<file path="src/rtl/apb_requester.sv">
// APB4 requester: turns single valid/ready commands into one SETUP/ACCESS transfer
// each, and returns read data and error status on a backpressured response port.
module apb_requester #(
  parameter int ADDR_WIDTH     = 16,
  parameter int DATA_WIDTH     = 32,
  parameter int TIMEOUT_CYCLES = 255
) (
  input  logic                    sys_clk,
  input  logic                    rst,
  input  logic                    cmd_valid,
  output logic                    cmd_ready,
  input  logic [ADDR_WIDTH-1:0]   cmd_addr,
  input  logic                    cmd_write,
  input  logic [DATA_WIDTH-1:0]   cmd_wdata,
  input  logic [DATA_WIDTH/8-1:0] cmd_strb,
  output logic                    rsp_valid,
  input  logic                    rsp_ready,
  output logic [DATA_WIDTH-1:0]   rsp_rdata,
  output logic                    rsp_err,
  output logic                    rsp_timeout,
  output logic [ADDR_WIDTH-1:0]   paddr,
  output logic                    pwrite,
  output logic                    psel,
  output logic                    penable,
  output logic [DATA_WIDTH/8-1:0] pstrb,
  output logic [DATA_WIDTH-1:0]   pwdata,
  input  logic [DATA_WIDTH-1:0]   prdata,
  input  logic                    pready,
  input  logic                    pslverr
);

  localparam int STRB_WIDTH = DATA_WIDTH / 8;
  localparam int CNT_WIDTH  = (TIMEOUT_CYCLES > 1) ? $clog2(TIMEOUT_CYCLES + 1) : 1;
  localparam logic [CNT_WIDTH-1:0] TIMEOUT_LIMIT = CNT_WIDTH'(TIMEOUT_CYCLES);
  localparam bit TIMEOUT_ENABLED = (TIMEOUT_CYCLES != 0);

  typedef enum logic [1:0] {IDLE, SETUP, ACCESS, RESP} state_t;

  state_t               state;
  logic [CNT_WIDTH-1:0] wait_cnt;

  // The APB outputs double as the captured command, so nothing else needs storing.
  always_ff @(posedge sys_clk) begin
    if (rst) begin
      state       <= IDLE;
      wait_cnt    <= '0;
      cmd_ready   <= 1'b1;
      rsp_valid   <= 1'b0;
      rsp_rdata   <= '0;
      rsp_err     <= 1'b0;
      rsp_timeout <= 1'b0;
      paddr       <= '0;
      pwrite      <= 1'b0;
      psel        <= 1'b0;
      penable     <= 1'b0;
      pstrb       <= '0;
      pwdata      <= '0;
    end else begin
      case (state)
        IDLE: begin
          if (cmd_valid) begin
            state     <= SETUP;
            cmd_ready <= 1'b0;
            wait_cnt  <= '0;
            psel      <= 1'b1;
            penable   <= 1'b0;
            paddr     <= cmd_addr;
            pwrite    <= cmd_write;
            pwdata    <= cmd_write ? cmd_wdata : '0;
            pstrb     <= cmd_write ? cmd_strb : {STRB_WIDTH{1'b0}};
          end
        end
        SETUP: begin
          state   <= ACCESS;
          penable <= 1'b1;
        end
        ACCESS: begin
          // A responder that answers on the limit edge still completes normally.
          if (pready) begin
            state       <= RESP;
            psel        <= 1'b0;
            penable     <= 1'b0;
            rsp_valid   <= 1'b1;
            rsp_rdata   <= pwrite ? '0 : prdata;
            rsp_err     <= pslverr;
            rsp_timeout <= 1'b0;
          end else if (TIMEOUT_ENABLED && (wait_cnt == TIMEOUT_LIMIT)) begin
            state       <= RESP;
            psel        <= 1'b0;
            penable     <= 1'b0;
            rsp_valid   <= 1'b1;
            rsp_rdata   <= '0;
            rsp_err     <= 1'b1;
            rsp_timeout <= 1'b1;
          end else begin
            wait_cnt <= wait_cnt + CNT_WIDTH'(1);
          end
        end
        RESP: begin
          if (rsp_ready) begin
            state     <= IDLE;
            rsp_valid <= 1'b0;
            cmd_ready <= 1'b1;
          end
        end
        default: begin
          state     <= IDLE;
          cmd_ready <= 1'b1;
          psel      <= 1'b0;
          penable   <= 1'b0;
          rsp_valid <= 1'b0;
        end
      endcase
    end
  end

endmodule

</file>
<file path="config.mk">
export PLATFORM = asap7
export DESIGN_NAME = apb_requester
export DESIGN_NICKNAME = d
export VERILOG_FILES = /design/src/rtl/apb_requester.sv
export SDC_FILE = /design/constraint.sdc
export NUM_CORES = 1
export LEC_CHECK = 0
export BUFFER_PORTS_ARGS = -buffer_cell BUFx2_ASAP7_75t_R
export CORE_MARGIN = 2
export CORE_UTILIZATION = 46
export CORNER = BC
export DETAILED_ROUTE_END_ITERATION = 8
export GPL_TIMING_DRIVEN = 0
export MAX_ROUTING_LAYER = M5
export PLACE_DENSITY = 0.8
export SLEW_MARGIN = 20
export SYNTH_ARGS = -nofsm -noshare
export SYNTH_HDL_FRONTEND = slang
export SYNTH_SLANG_ARGS = --single-unit
export TNS_END_PERCENT = 5
</file>
<file path="constraint.sdc">
# times in ps, capacitances in fF
create_clock -name sys_clk -period 210 [get_ports sys_clk]
set_clock_uncertainty 20 [all_clocks]
set_input_delay 42 -clock sys_clk [delete_from_list [all_inputs] [get_ports sys_clk]]
set_output_delay 42 -clock sys_clk [all_outputs]
set_load 2 [all_outputs]
</file>
==> reports/qor.txt, run 1 <==
outcome: finished, final reports clean
Slew HR: 86.1%
RR Startpoint: wait_cnt[1]$_SDFFE_PP0P_
Async S/R FF share, synth: 0%
Initial Utilization: 47.1%
reg2reg setup slack: 2 ps
Top Ports: 182
core area: 130 µm²
Switching Share: 29.7%
P_int: 1.08 mW
fin crit period: 208 ps
startpoint types: register
CTS tree: done
Layout Area Growth over Synthesis: 43.2%
Main synth FF type: DFFHQNx1
RR Endpoint: rsp_rdata[4]$_SDFFE_PP0P_
Ys Warns: 1
number of routed nets with antenna violations: 0
M4 wire length: 297 µm
IO Port Bufs: 180
Slew Viols, Final: 0
area of the mapped netlist: 61.4 µm²
Yosys top cell by area: DFFHQNx1
placed inst area: 77.0 µm²
FP Rows: 42
Synth area leaders: DFFHQNx1 (48%), INVx1 (7.5%), AO32x1 (7.0%)
DRT Pass-1 Iters: 4
Post-Syn Instances: 477
Setup-failing EPs final: 0
Req. time, crit path: 232 ps
worst-case reg-to-reg path depth: 7
crit share post-route: 98.9%
GRT Util Overall: 11.7%
Critical Path Most Common Cell: BUFx6f
Detailed Place HPWL: 1.30 mm
Syn Area/Cell: 0.129 µm²
Die Area: 242 µm²
CP Cell Sequence: BUFx6f > OR4x2 > OAI21x1 > BUFx6f > BUFx6f > AND4x1 > AO21x2
Clk Latency, worst-skew pair: 51 ps
WL M3: 820 µm
vias in the first global route: 5427
Die Y: 15.6 µm
register share of total power: 51.2%
class of the tightest hold or removal check: in2reg
Arr. time, crit path: 230 ps
GRT overflow: 0
Logic pwr share: 21.9%
drt drc: 0
Setup Crit Path Kind: reg2reg
Initial DRC Count: 172
CTS buffer count: 9
clk buf depth: 2
Tot Pwr: 1.54 mW
sw power: 0.456 mW
Worst Hold Endpoint: pwdata[1]$_SDFFE_PP0P_
wl on M2: 635 µm
Seq/Total Area, Yosys: 48.0%
post-route cell area: 87.9 µm²
via/cell ratio: 6.45
cell leakage power: 55.8 nW
Routed WL: 1.85 mm
endpoint type of the worst setup path: register
Max stage delay on crit path: 40 ps
WL per Instance: 2.11 µm
total number of vias: 5635
clock-pin slew on the worst setup and hold paths: 23 ps
clk root buf: BUFx4
Max IR drop VDD: 0.00727 V
Worst Setup SP: wait_cnt[1]$_SDFFE_PP0P_
largest net degree at the start of global routing: 19
CP max stage cell: DFFHQNx1
GP Congestion: 0.652
worst-path maximum fanout: 10
hold path depth: 3
share of layout cells above drive strength 1: 55.3%
first-pass GRT wire length: 2.81 mm
fmax: 4810 MHz
hold path start: cmd_write
Synth top area share: 48.0%
H-tree depth: 3
Nets: 876
final hold vios: 0
synthesized flop and latch total: 101
# diodes: 0
PwrDens: 17500 nW/µm²
synth unique cells: 30
width of the die: 15.6 µm
max cap viols: 0
Worst Max-Slew Pin Slew: 44.5 ps
synthesized net count: 568
RSZ-0062 raised after global routing: true
power share of the clock group: 26.9%
total clock sinks: 101
cell families (layout without fill, tap and decap cells):
group | after synthesis | count (layout) | share of synthesized area, %
buffers and inverters | 143 | 456 | 12.9
AND/OR/NAND/NOR | 122 | 122 | 18.8
flip-flops | 101 | 101 | 48.0
AO/OA/AOI/OAI | 111 | 111 | 20.3
power by group through the flow:
stage | Combinational (mW) | Sequential (mW) | Clock (mW)
floorplan | 0.181 | 0.816 | 0
global placement | 0.277 | 0.817 | 0
detailed placement | 0.280 | 0.817 | 0
CTS | 0.328 | 0.788 | 0.418
global route | 0.351 | 0.790 | 0.436
finish | 0.337 | 0.788 | 0.414
per-layer routing:
layer  up-vias  part of all wire (%)  track usage, %
M5           0                   5.0            2.87
M2        2866                    34            17.6
M4          88                    16            6.89
M3         459                    44            17.0
M1        2222                     -               -
M7           -                     0               -
M6           0                     0               -
sequential cells by signal (all words and copies together), names as in the netlist:
signal       flops
wait_cnt         8
penable          1
rsp_err          1
rsp_valid        1
rsp_timeout      1
psel             1
rsp_rdata       32
pwrite           1
paddr           16
pwdata          32
cmd_ready        1
pstrb            4
state            2
cell usage after synthesis (2+ instances only):
cell	count
INVx1	105
DFFHQNx1	101
NOR2x1	41
AO32x1	37
AND4x1	30
BUFx2	30
AO21x2	29
OA211x2	21
OR2x2	16
AO21x1	9
AND3x1	8
BUFx6f	8
AO221x1	5
NAND2x1	5
AND2x2	4
AND4x2	4
OA21x2	4
OR3x1	4
AOI21x1	2
OAI21x1	2
OR4x1	2
OR4x2	2
cell type report:
class                   instances  area (µm²)
plain buffers                  38        3.38
clock buffers                  10       0.991
clock inverters                 6       0.889
fillers                       585        42.5
inverters                     105        4.59
multi-input cells             233        24.3
flip-flops and latches        101        29.5
well taps                      84        2.45
repair buffers                297        21.9
how the worst max path moves through the flow:
stage                     cells after the start  slack (ps)                          to
after floorplan                               6          -6        rsp_err$_SDFFE_PP0P_
after global placement                        6         -19   rsp_rdata[4]$_SDFFE_PP0P_
after detailed placement                      6         -20  rsp_rdata[14]$_SDFFE_PP0P_
after CTS                                     5           3     pwdata[22]$_SDFFE_PP0P_
after global routing                          7          -1   rsp_rdata[4]$_SDFFE_PP0P_
final                                         7           2   rsp_rdata[4]$_SDFFE_PP0P_
cells in the final DEF, fill, tap and decap left out, types with 5 or more instances in the layout:
cell type,count
AO21x2,29
AND3x1,6
NOR2x1,41
NAND2x1,5
AND4x1,30
AO32x1,37
INVx1,105
AO221x1,5
BUFx6f,10
DFFHQNx1,101
BUFx2,318
OR2x2,16
AO21x1,9
BUFx3,8
BUFx4,9
OA211x2,21
worst max-delay path: cells and delay by family (launching register included):
| family | cells | cell delay (ps) |
|---|---|---|
| simple gates | 2 | 55 |
| buf+inv | 3 | 51 |
| flops | 1 | 40 |
| compound gates | 2 | 28 |
metrics by stage:
stage	hold WS, ps	utilization, %	setup slack [ps]	setup TNS, ps	std cells
after global placement	15.9	59.0	-18.5	-953	741
after detailed placement	16.1	59.0	-20.3	-1019	741
after global routing	0.549	67.4	-0.982	-4.70	874
after CTS	0.550	67.0	2.53	0	871
final	3.44	67.4	2.31	0	874
after floorplan	14.3	-	-5.65	-163	477
what timing repair did:
| item | 4_1_cts | 5_1_grt |
|---|---|---|
| resized for setup | 2 | 4 |
| pin swaps | 2 | 2 |
| setup buffers | 5 | 3 |
| endpoints found under the hold margin | 72 | 0 |
| hold buffers | 109 | 0 |
| endpoints found under the setup margin | 72 | 62 |
Power figures use the tool's default switching activity.
==> run 2: changes to the inputs <==
--- a/config.mk
+++ b/config.mk
@@ -11,8 +11,10 @@
 export CORNER = BC
 export DETAILED_ROUTE_END_ITERATION = 8
 export GPL_TIMING_DRIVEN = 0
+export HOLD_SLACK_MARGIN = 12.0
 export MAX_ROUTING_LAYER = M5
 export PLACE_DENSITY = 0.8
+export SETUP_SLACK_MARGIN = 10.0
 export SLEW_MARGIN = 20
 export SYNTH_ARGS = -nofsm -noshare
 export SYNTH_HDL_FRONTEND = slang
==> run 2 against run 1 <==
Combinational power increased by 14%; total power up 3.5%; core utilization grew 5.5 points; non-clock buffer count rose by 92; die area unchanged; global-route usage increased by 0.77 points; largest cell class is now non-clock buffers; highest routed layer unchanged.
==> reports/qor.txt, run 2 (same netlist as run 1, synthesis figures left out) <==
clock-pin slew on the worst setup and hold paths: 26 ps
most common cell after layout, fill and taps aside: BUFx2
crit share post-route: 99.2%
Die Area: 242 µm²
Nets: 968
# diodes: 0
cell leakage power: 60.5 nW
FP Rows: 42
GRT Util Overall: 12.5%
reg2reg setup slack: 2 ps
final hold vios: 0
Detailed Place HPWL: 1.30 mm
commonest non-fill, non-tap cells in the layout: BUFx2 (405), INVx1 (105), DFFHQNx1 (100)
RSZ-0062 raised after global routing: true
clk root buf: BUFx4
RR Startpoint: wait_cnt[0]$_SDFFE_PP0P_
GRT overflow: 0
startpoint types: register
IO Port Bufs: 180
vias in the first global route: 5742
via/cell ratio: 6.55
worst-path maximum fanout: 10
CTS tree: done
total number of vias: 6332
Max IR drop VDD: 0.00819 V
M4 wire length: 307 µm
largest net degree at the start of global routing: 19
Post-Layout Cell Count: 966
Routed WL: 2.16 mm
Setup Crit Path Kind: reg2reg
Initial Utilization: 47.1%
max cap viols: 0
Initial DRC Count: 229
Die Y: 15.6 µm
RR Endpoint: rsp_rdata[14]$_SDFFE_PP0P_
Setup-failing EPs final: 0
outcome: finished, final reports clean
Top Ports: 182
largest registers: pwdata (32), rsp_rdata (32), paddr (16)
worst-case reg-to-reg path depth: 7
Layout Area Growth over Synthesis: 54.8%
Worst Max-Slew Pin Slew: 45.8 ps
WL per Instance: 2.24 µm
H-tree depth: 3
class of the tightest hold or removal check: in2reg
fmax: 4800 MHz
hold path start: cmd_write
Slew HR: 85.7%
WL M3: 1.03 mm
core area: 130 µm²
CTS buffer count: 9
top routing layer in use: M5
total clock sinks: 101
Clk Latency, worst-skew pair: 51 ps
Tot Pwr: 1.59 mW
width of the die: 15.6 µm
fin crit period: 208 ps
Inst Count DP: 741
DRT Pass-1 Iters: 4
first-pass GRT wire length: 3.00 mm
GP Congestion: 0.652
Arr. time, crit path: 232 ps
share of layout cells above drive strength 1: 60.1%
PwrDens: 16800 nW/µm²
Slew Viols, Final: 0
drt drc: 0
clk buf depth: 2
Worst Hold Endpoint: pwdata[0]$_SDFFE_PP0P_
endpoint type of the worst setup path: register
Req. time, crit path: 234 ps
wl on M2: 713 µm
number of routed nets with antenna violations: 0
hold path depth: 4
run 2: critical path: stages, from the launching register on:
cell and delay [ps]:
DFFHQNx1 40, BUFx6f 15, OR4x2 35, OAI21x1 15, BUFx6f 19, BUFx6f 17, AND4x1 22, AO21x2 13
run 2: metrics by stage:
| stage | instance area [µm²] | TNS (ps) | setup slack (ps) | hold slack (ps) | util [%] |
|---|---|---|---|---|---|
| 2_1_floorplan | 61.4 | -163 | -5.65 | 14.3 | - |
| 3_3_place_gp | 77.0 | -953 | -18.5 | 15.9 | 59.0 |
| 3_5_place_dp | 77.0 | -1019 | -20.3 | 16.1 | 59.0 |
| 4_1_cts | 91.1 | 0 | 5.23 | 3.20 | 69.8 |
| 5_1_grt | 95.0 | -2.28 | -1.39 | 13.7 | 72.9 |
| 6_report | 95.0 | 0 | 1.75 | 14.7 | 72.9 |
run 2: routing by layer:
metal / vias to the layer above / global-route usage (%)
M3: 568 / 18.9
M5: 0 / 2.92
M7: - / -
M2: 3253 / 18.4
M4: 105 / 6.77
M1: 2406 / -
M6: 0 / -
run 2: power by group:
| group | leakage (nW) | internal, mW | switching, mW |
|---|---|---|---|
| logic | 42.7 | 0.201 | 0.183 |
| registers | 16.6 | 0.775 | 0.0146 |
| clock network | 1.28 | 0.137 | 0.282 |
| total | 60.5 | 1.11 | 0.480 |
run 2: layout make-up:
class / count / area (µm²)
clock buffers: 10 / 0.991
repair buffers: 389 / 28.6
inverters: 105 / 4.59
flip-flops and latches: 101 / 29.5
well taps: 84 / 2.45
clock inverters: 6 / 0.889
fillers: 525 / 35.4
multi-input cells: 233 / 24.4
plain buffers: 38 / 3.65
run 2: how the worst max path moves through the flow:
stage / from / to / slack (ps) / depth (start not counted)
5_1_grt: wait_cnt[0]$_SDFFE_PP0P_ / rsp_rdata[14]$_SDFFE_PP0P_ / -1 / 7
6_report: wait_cnt[0]$_SDFFE_PP0P_ / rsp_rdata[14]$_SDFFE_PP0P_ / 2 / 7
3_3_place_gp: wait_cnt[0]$_SDFFE_PP0P_ / rsp_rdata[4]$_SDFFE_PP0P_ / -19 / 6
3_5_place_dp: wait_cnt[0]$_SDFFE_PP0P_ / rsp_rdata[14]$_SDFFE_PP0P_ / -20 / 6
4_1_cts: state[0]$_SDFFE_PP0P_ / wait_cnt[3]$_SDFFE_PP0P_ / 5 / 5
2_1_floorplan: wait_cnt[0]$_SDFFE_PP0P_ / rsp_err$_SDFFE_PP0P_ / -6 / 6
run 2: timing repair:
action / CTS / global route
hold endpoints to repair: 93 / 44
setup buffers: 7 / 4
setup endpoints to repair: 73 / 71
hold buffers: 154 / 44
gates resized for setup: 4 / 8
pin swaps: 2 / 9
gates cloned: 0 / 0
==> run 3: changes to the inputs <==
--- a/config.mk
+++ b/config.mk
@@ -7,13 +7,13 @@
 export LEC_CHECK = 0
 export BUFFER_PORTS_ARGS = -buffer_cell BUFx2_ASAP7_75t_R
 export CORE_MARGIN = 2
-export CORE_UTILIZATION = 46
+export CORE_UTILIZATION = 51
 export CORNER = BC
 export DETAILED_ROUTE_END_ITERATION = 8
 export GPL_TIMING_DRIVEN = 0
 export HOLD_SLACK_MARGIN = 12.0
 export MAX_ROUTING_LAYER = M5
-export PLACE_DENSITY = 0.8
+export PLACE_DENSITY = 0.84
 export SETUP_SLACK_MARGIN = 10.0
 export SLEW_MARGIN = 20
 export SYNTH_ARGS = -nofsm -noshare
==> constraint.sdc (replaced) <==
# times in ps, capacitances in fF
create_clock -name sys_clk -period 240 [get_ports sys_clk]
set_clock_uncertainty 20 [all_clocks]
set_input_delay 48 -clock sys_clk [delete_from_list [all_inputs] [get_ports sys_clk]]
set_output_delay 48 -clock sys_clk [all_outputs]
set_load 2 [all_outputs]
==> run 3 against run 2 <==
Combinational power decreased by 16%; critical endpoint is now pwdata[12]$_SDFFE_PP0P_; fmax decreased by 7.6%; non-clock buffer count decreased by 18; first-iteration DRC count decreased by 14%; register-to-register slack improved by 13 ps; core utilization increased by 6.0 points; global-route usage increased by 0.72 points; highest routed layer unchanged; die area decreased by 7.3%; count of clock-buffer cells in the layout decreased by 1; setup slack improved by 13 ps; clock power decreased by 13%; total power decreased by 13%.
==> reports/qor.txt, run 3 (same netlist as run 1, synthesis figures left out) <==
CTS buffer count: 9
core area: 118 µm²
startpoint types: register
fmax: 4440 MHz
total number of vias: 6310
width of the die: 15.0 µm
clock-pin slew on the worst setup and hold paths: 25 ps
Clk Latency, worst-skew pair: 51 ps
Fin Setup TNS: 0 ps
Final Util: 78.9%
GRT overflow: 0
Max IR drop VDD: 0.00967 V
via/cell ratio: 6.68
wl on M2: 687 µm
reg2reg setup slack: 15 ps
number of routed nets with antenna violations: 0
Top Ports: 182
post-route cell area: 92.9 µm²
crit share post-route: 93.9%
Max stage delay on crit path: 38 ps
Worst Max-Slew Pin Slew: 58.8 ps
H-tree depth: 3
Setup Crit Path Kind: reg2reg
outcome: finished, final reports clean
commonest non-fill, non-tap cells in the layout: BUFx2 (400), INVx1 (105), DFFHQNx1 (101)
GRT Util Overall: 13.2%
clk buf depth: 2
Die Area: 224 µm²
Die Y: 15.0 µm
DRT Pass-1 Iters: 4
Inst Count DP: 737
Slew HR: 81.6%
CTS tree: done
Routed WL: 2.13 mm
Initial Utilization: 52.1%
WL M3: 1.03 mm
Layout Area Growth over Synthesis: 51.3%
endpoint type of the worst setup path: register
cell leakage power: 58.1 nW
top routing layer in use: M5
# diodes: 0
share of layout cells above drive strength 1: 59.0%
Arr. time, crit path: 251 ps
M4 wire length: 309 µm
total clock sinks: 101
largest net degree at the start of global routing: 19
GP Congestion: 0.644
vias in the first global route: 5762
Post-Layout Cell Count: 944
Setup-failing EPs final: 0
Detailed Place HPWL: 1.26 mm
first-pass GRT wire length: 2.97 mm
most common cell after layout, fill and taps aside: BUFx2
class of the tightest hold or removal check: in2reg
RSZ-0062 raised after global routing: false
FP Rows: 40
Slew Viols, Final: 0
WL per Instance: 2.26 µm
CP Cell Sequence: BUFx2 > AND3x2 > AND3x2 > BUFx2 > AO32x1 > BUFx2
IO Port Bufs: 180
largest registers: pwdata (32), rsp_rdata (32), paddr (16)
placed inst area: 76.9 µm²
max cap viols: 0
clk root buf: BUFx4
Initial DRC Count: 198
Critical Path Most Common Cell: BUFx2
Nets: 950
final hold vios: 0
worst-path maximum fanout: 10
PwrDens: 14800 nW/µm²
Tot Pwr: 1.38 mW
Req. time, crit path: 266 ps
fin crit period: 225 ps
drt drc: 0
CP max stage cell: DFFHQNx1
-- run 3: cell count changes in the layout (fill, tap and decap cells not counted), sizes merged --
cell     previous run  this run
CKINVDC             1         2
BUF               437       418
-- run 3: stage by stage --
| step | hold slack [ps] | setup WS [ps] |
|---|---|---|
| after floorplan | 14.3 | 21.9 |
| after global placement | 15.6 | 10.5 |
| after detailed placement | 16.1 | 9.50 |
| after CTS | 4.93 | 10.7 |
| after global routing | 10.9 | 12.5 |
| final | 12.9 | 14.7 |
-- run 3: area by class of cell --
cell class              count  area (µm²)
flip-flops and latches    101        29.5
repair buffers            371        27.1
fillers                   430        24.9
multi-input cells         233        24.0
inverters                 105        4.59
plain buffers              38        3.35
well taps                  80        2.33
clock inverters             7        1.11
clock buffers               9       0.919
-- run 3: power breakdown --
| group | total, mW | leakage, nW | internal, mW | switching (mW) |
|---|---|---|---|---|
| sequential | 0.691 | 16.5 | 0.678 | 0.0129 |
| combinational | 0.324 | 40.4 | 0.168 | 0.157 |
| clock | 0.364 | 1.23 | 0.115 | 0.250 |
-- run 3: worst paths after layout --
path / endpoint / start / depth (start not counted)
max: pwdata[12]$_SDFFE_PP0P_ / state[1]$_SDFFE_PP0P_ / 6
min: pwdata[26]$_SDFFE_PP0P_ / cmd_wdata[26] / 4
max reg2reg: pwdata[12]$_SDFFE_PP0P_ / state[1]$_SDFFE_PP0P_ / 6
min reg2reg: wait_cnt[7]$_SDFFE_PP0P_ / wait_cnt[7]$_SDFFE_PP0P_ / 1
-- run 3: critical path: cells and delay by family (launching register included) --
kind	cells	cell delay, ps
buf+inv	3	65
compound gates	1	23
flops	1	38
simple gates	2	69
-- run 3: layer usage --
layer | global-route usage (%) | up-vias
M1 | - | 2371
M2 | 19.6 | 3282
M3 | 19.8 | 563
M4 | 6.63 | 94
M5 | 3.77 | 0
M6 | - | 0
M7 | - | -
-- run 3: timing repair --
action | CTS | global route
hold endpoints to repair | 86 | 38
endpoints found under the setup margin | 0 | 47
resized for setup | 0 | 2
hold buffers | 152 | 38
setup buffers | 0 | 1
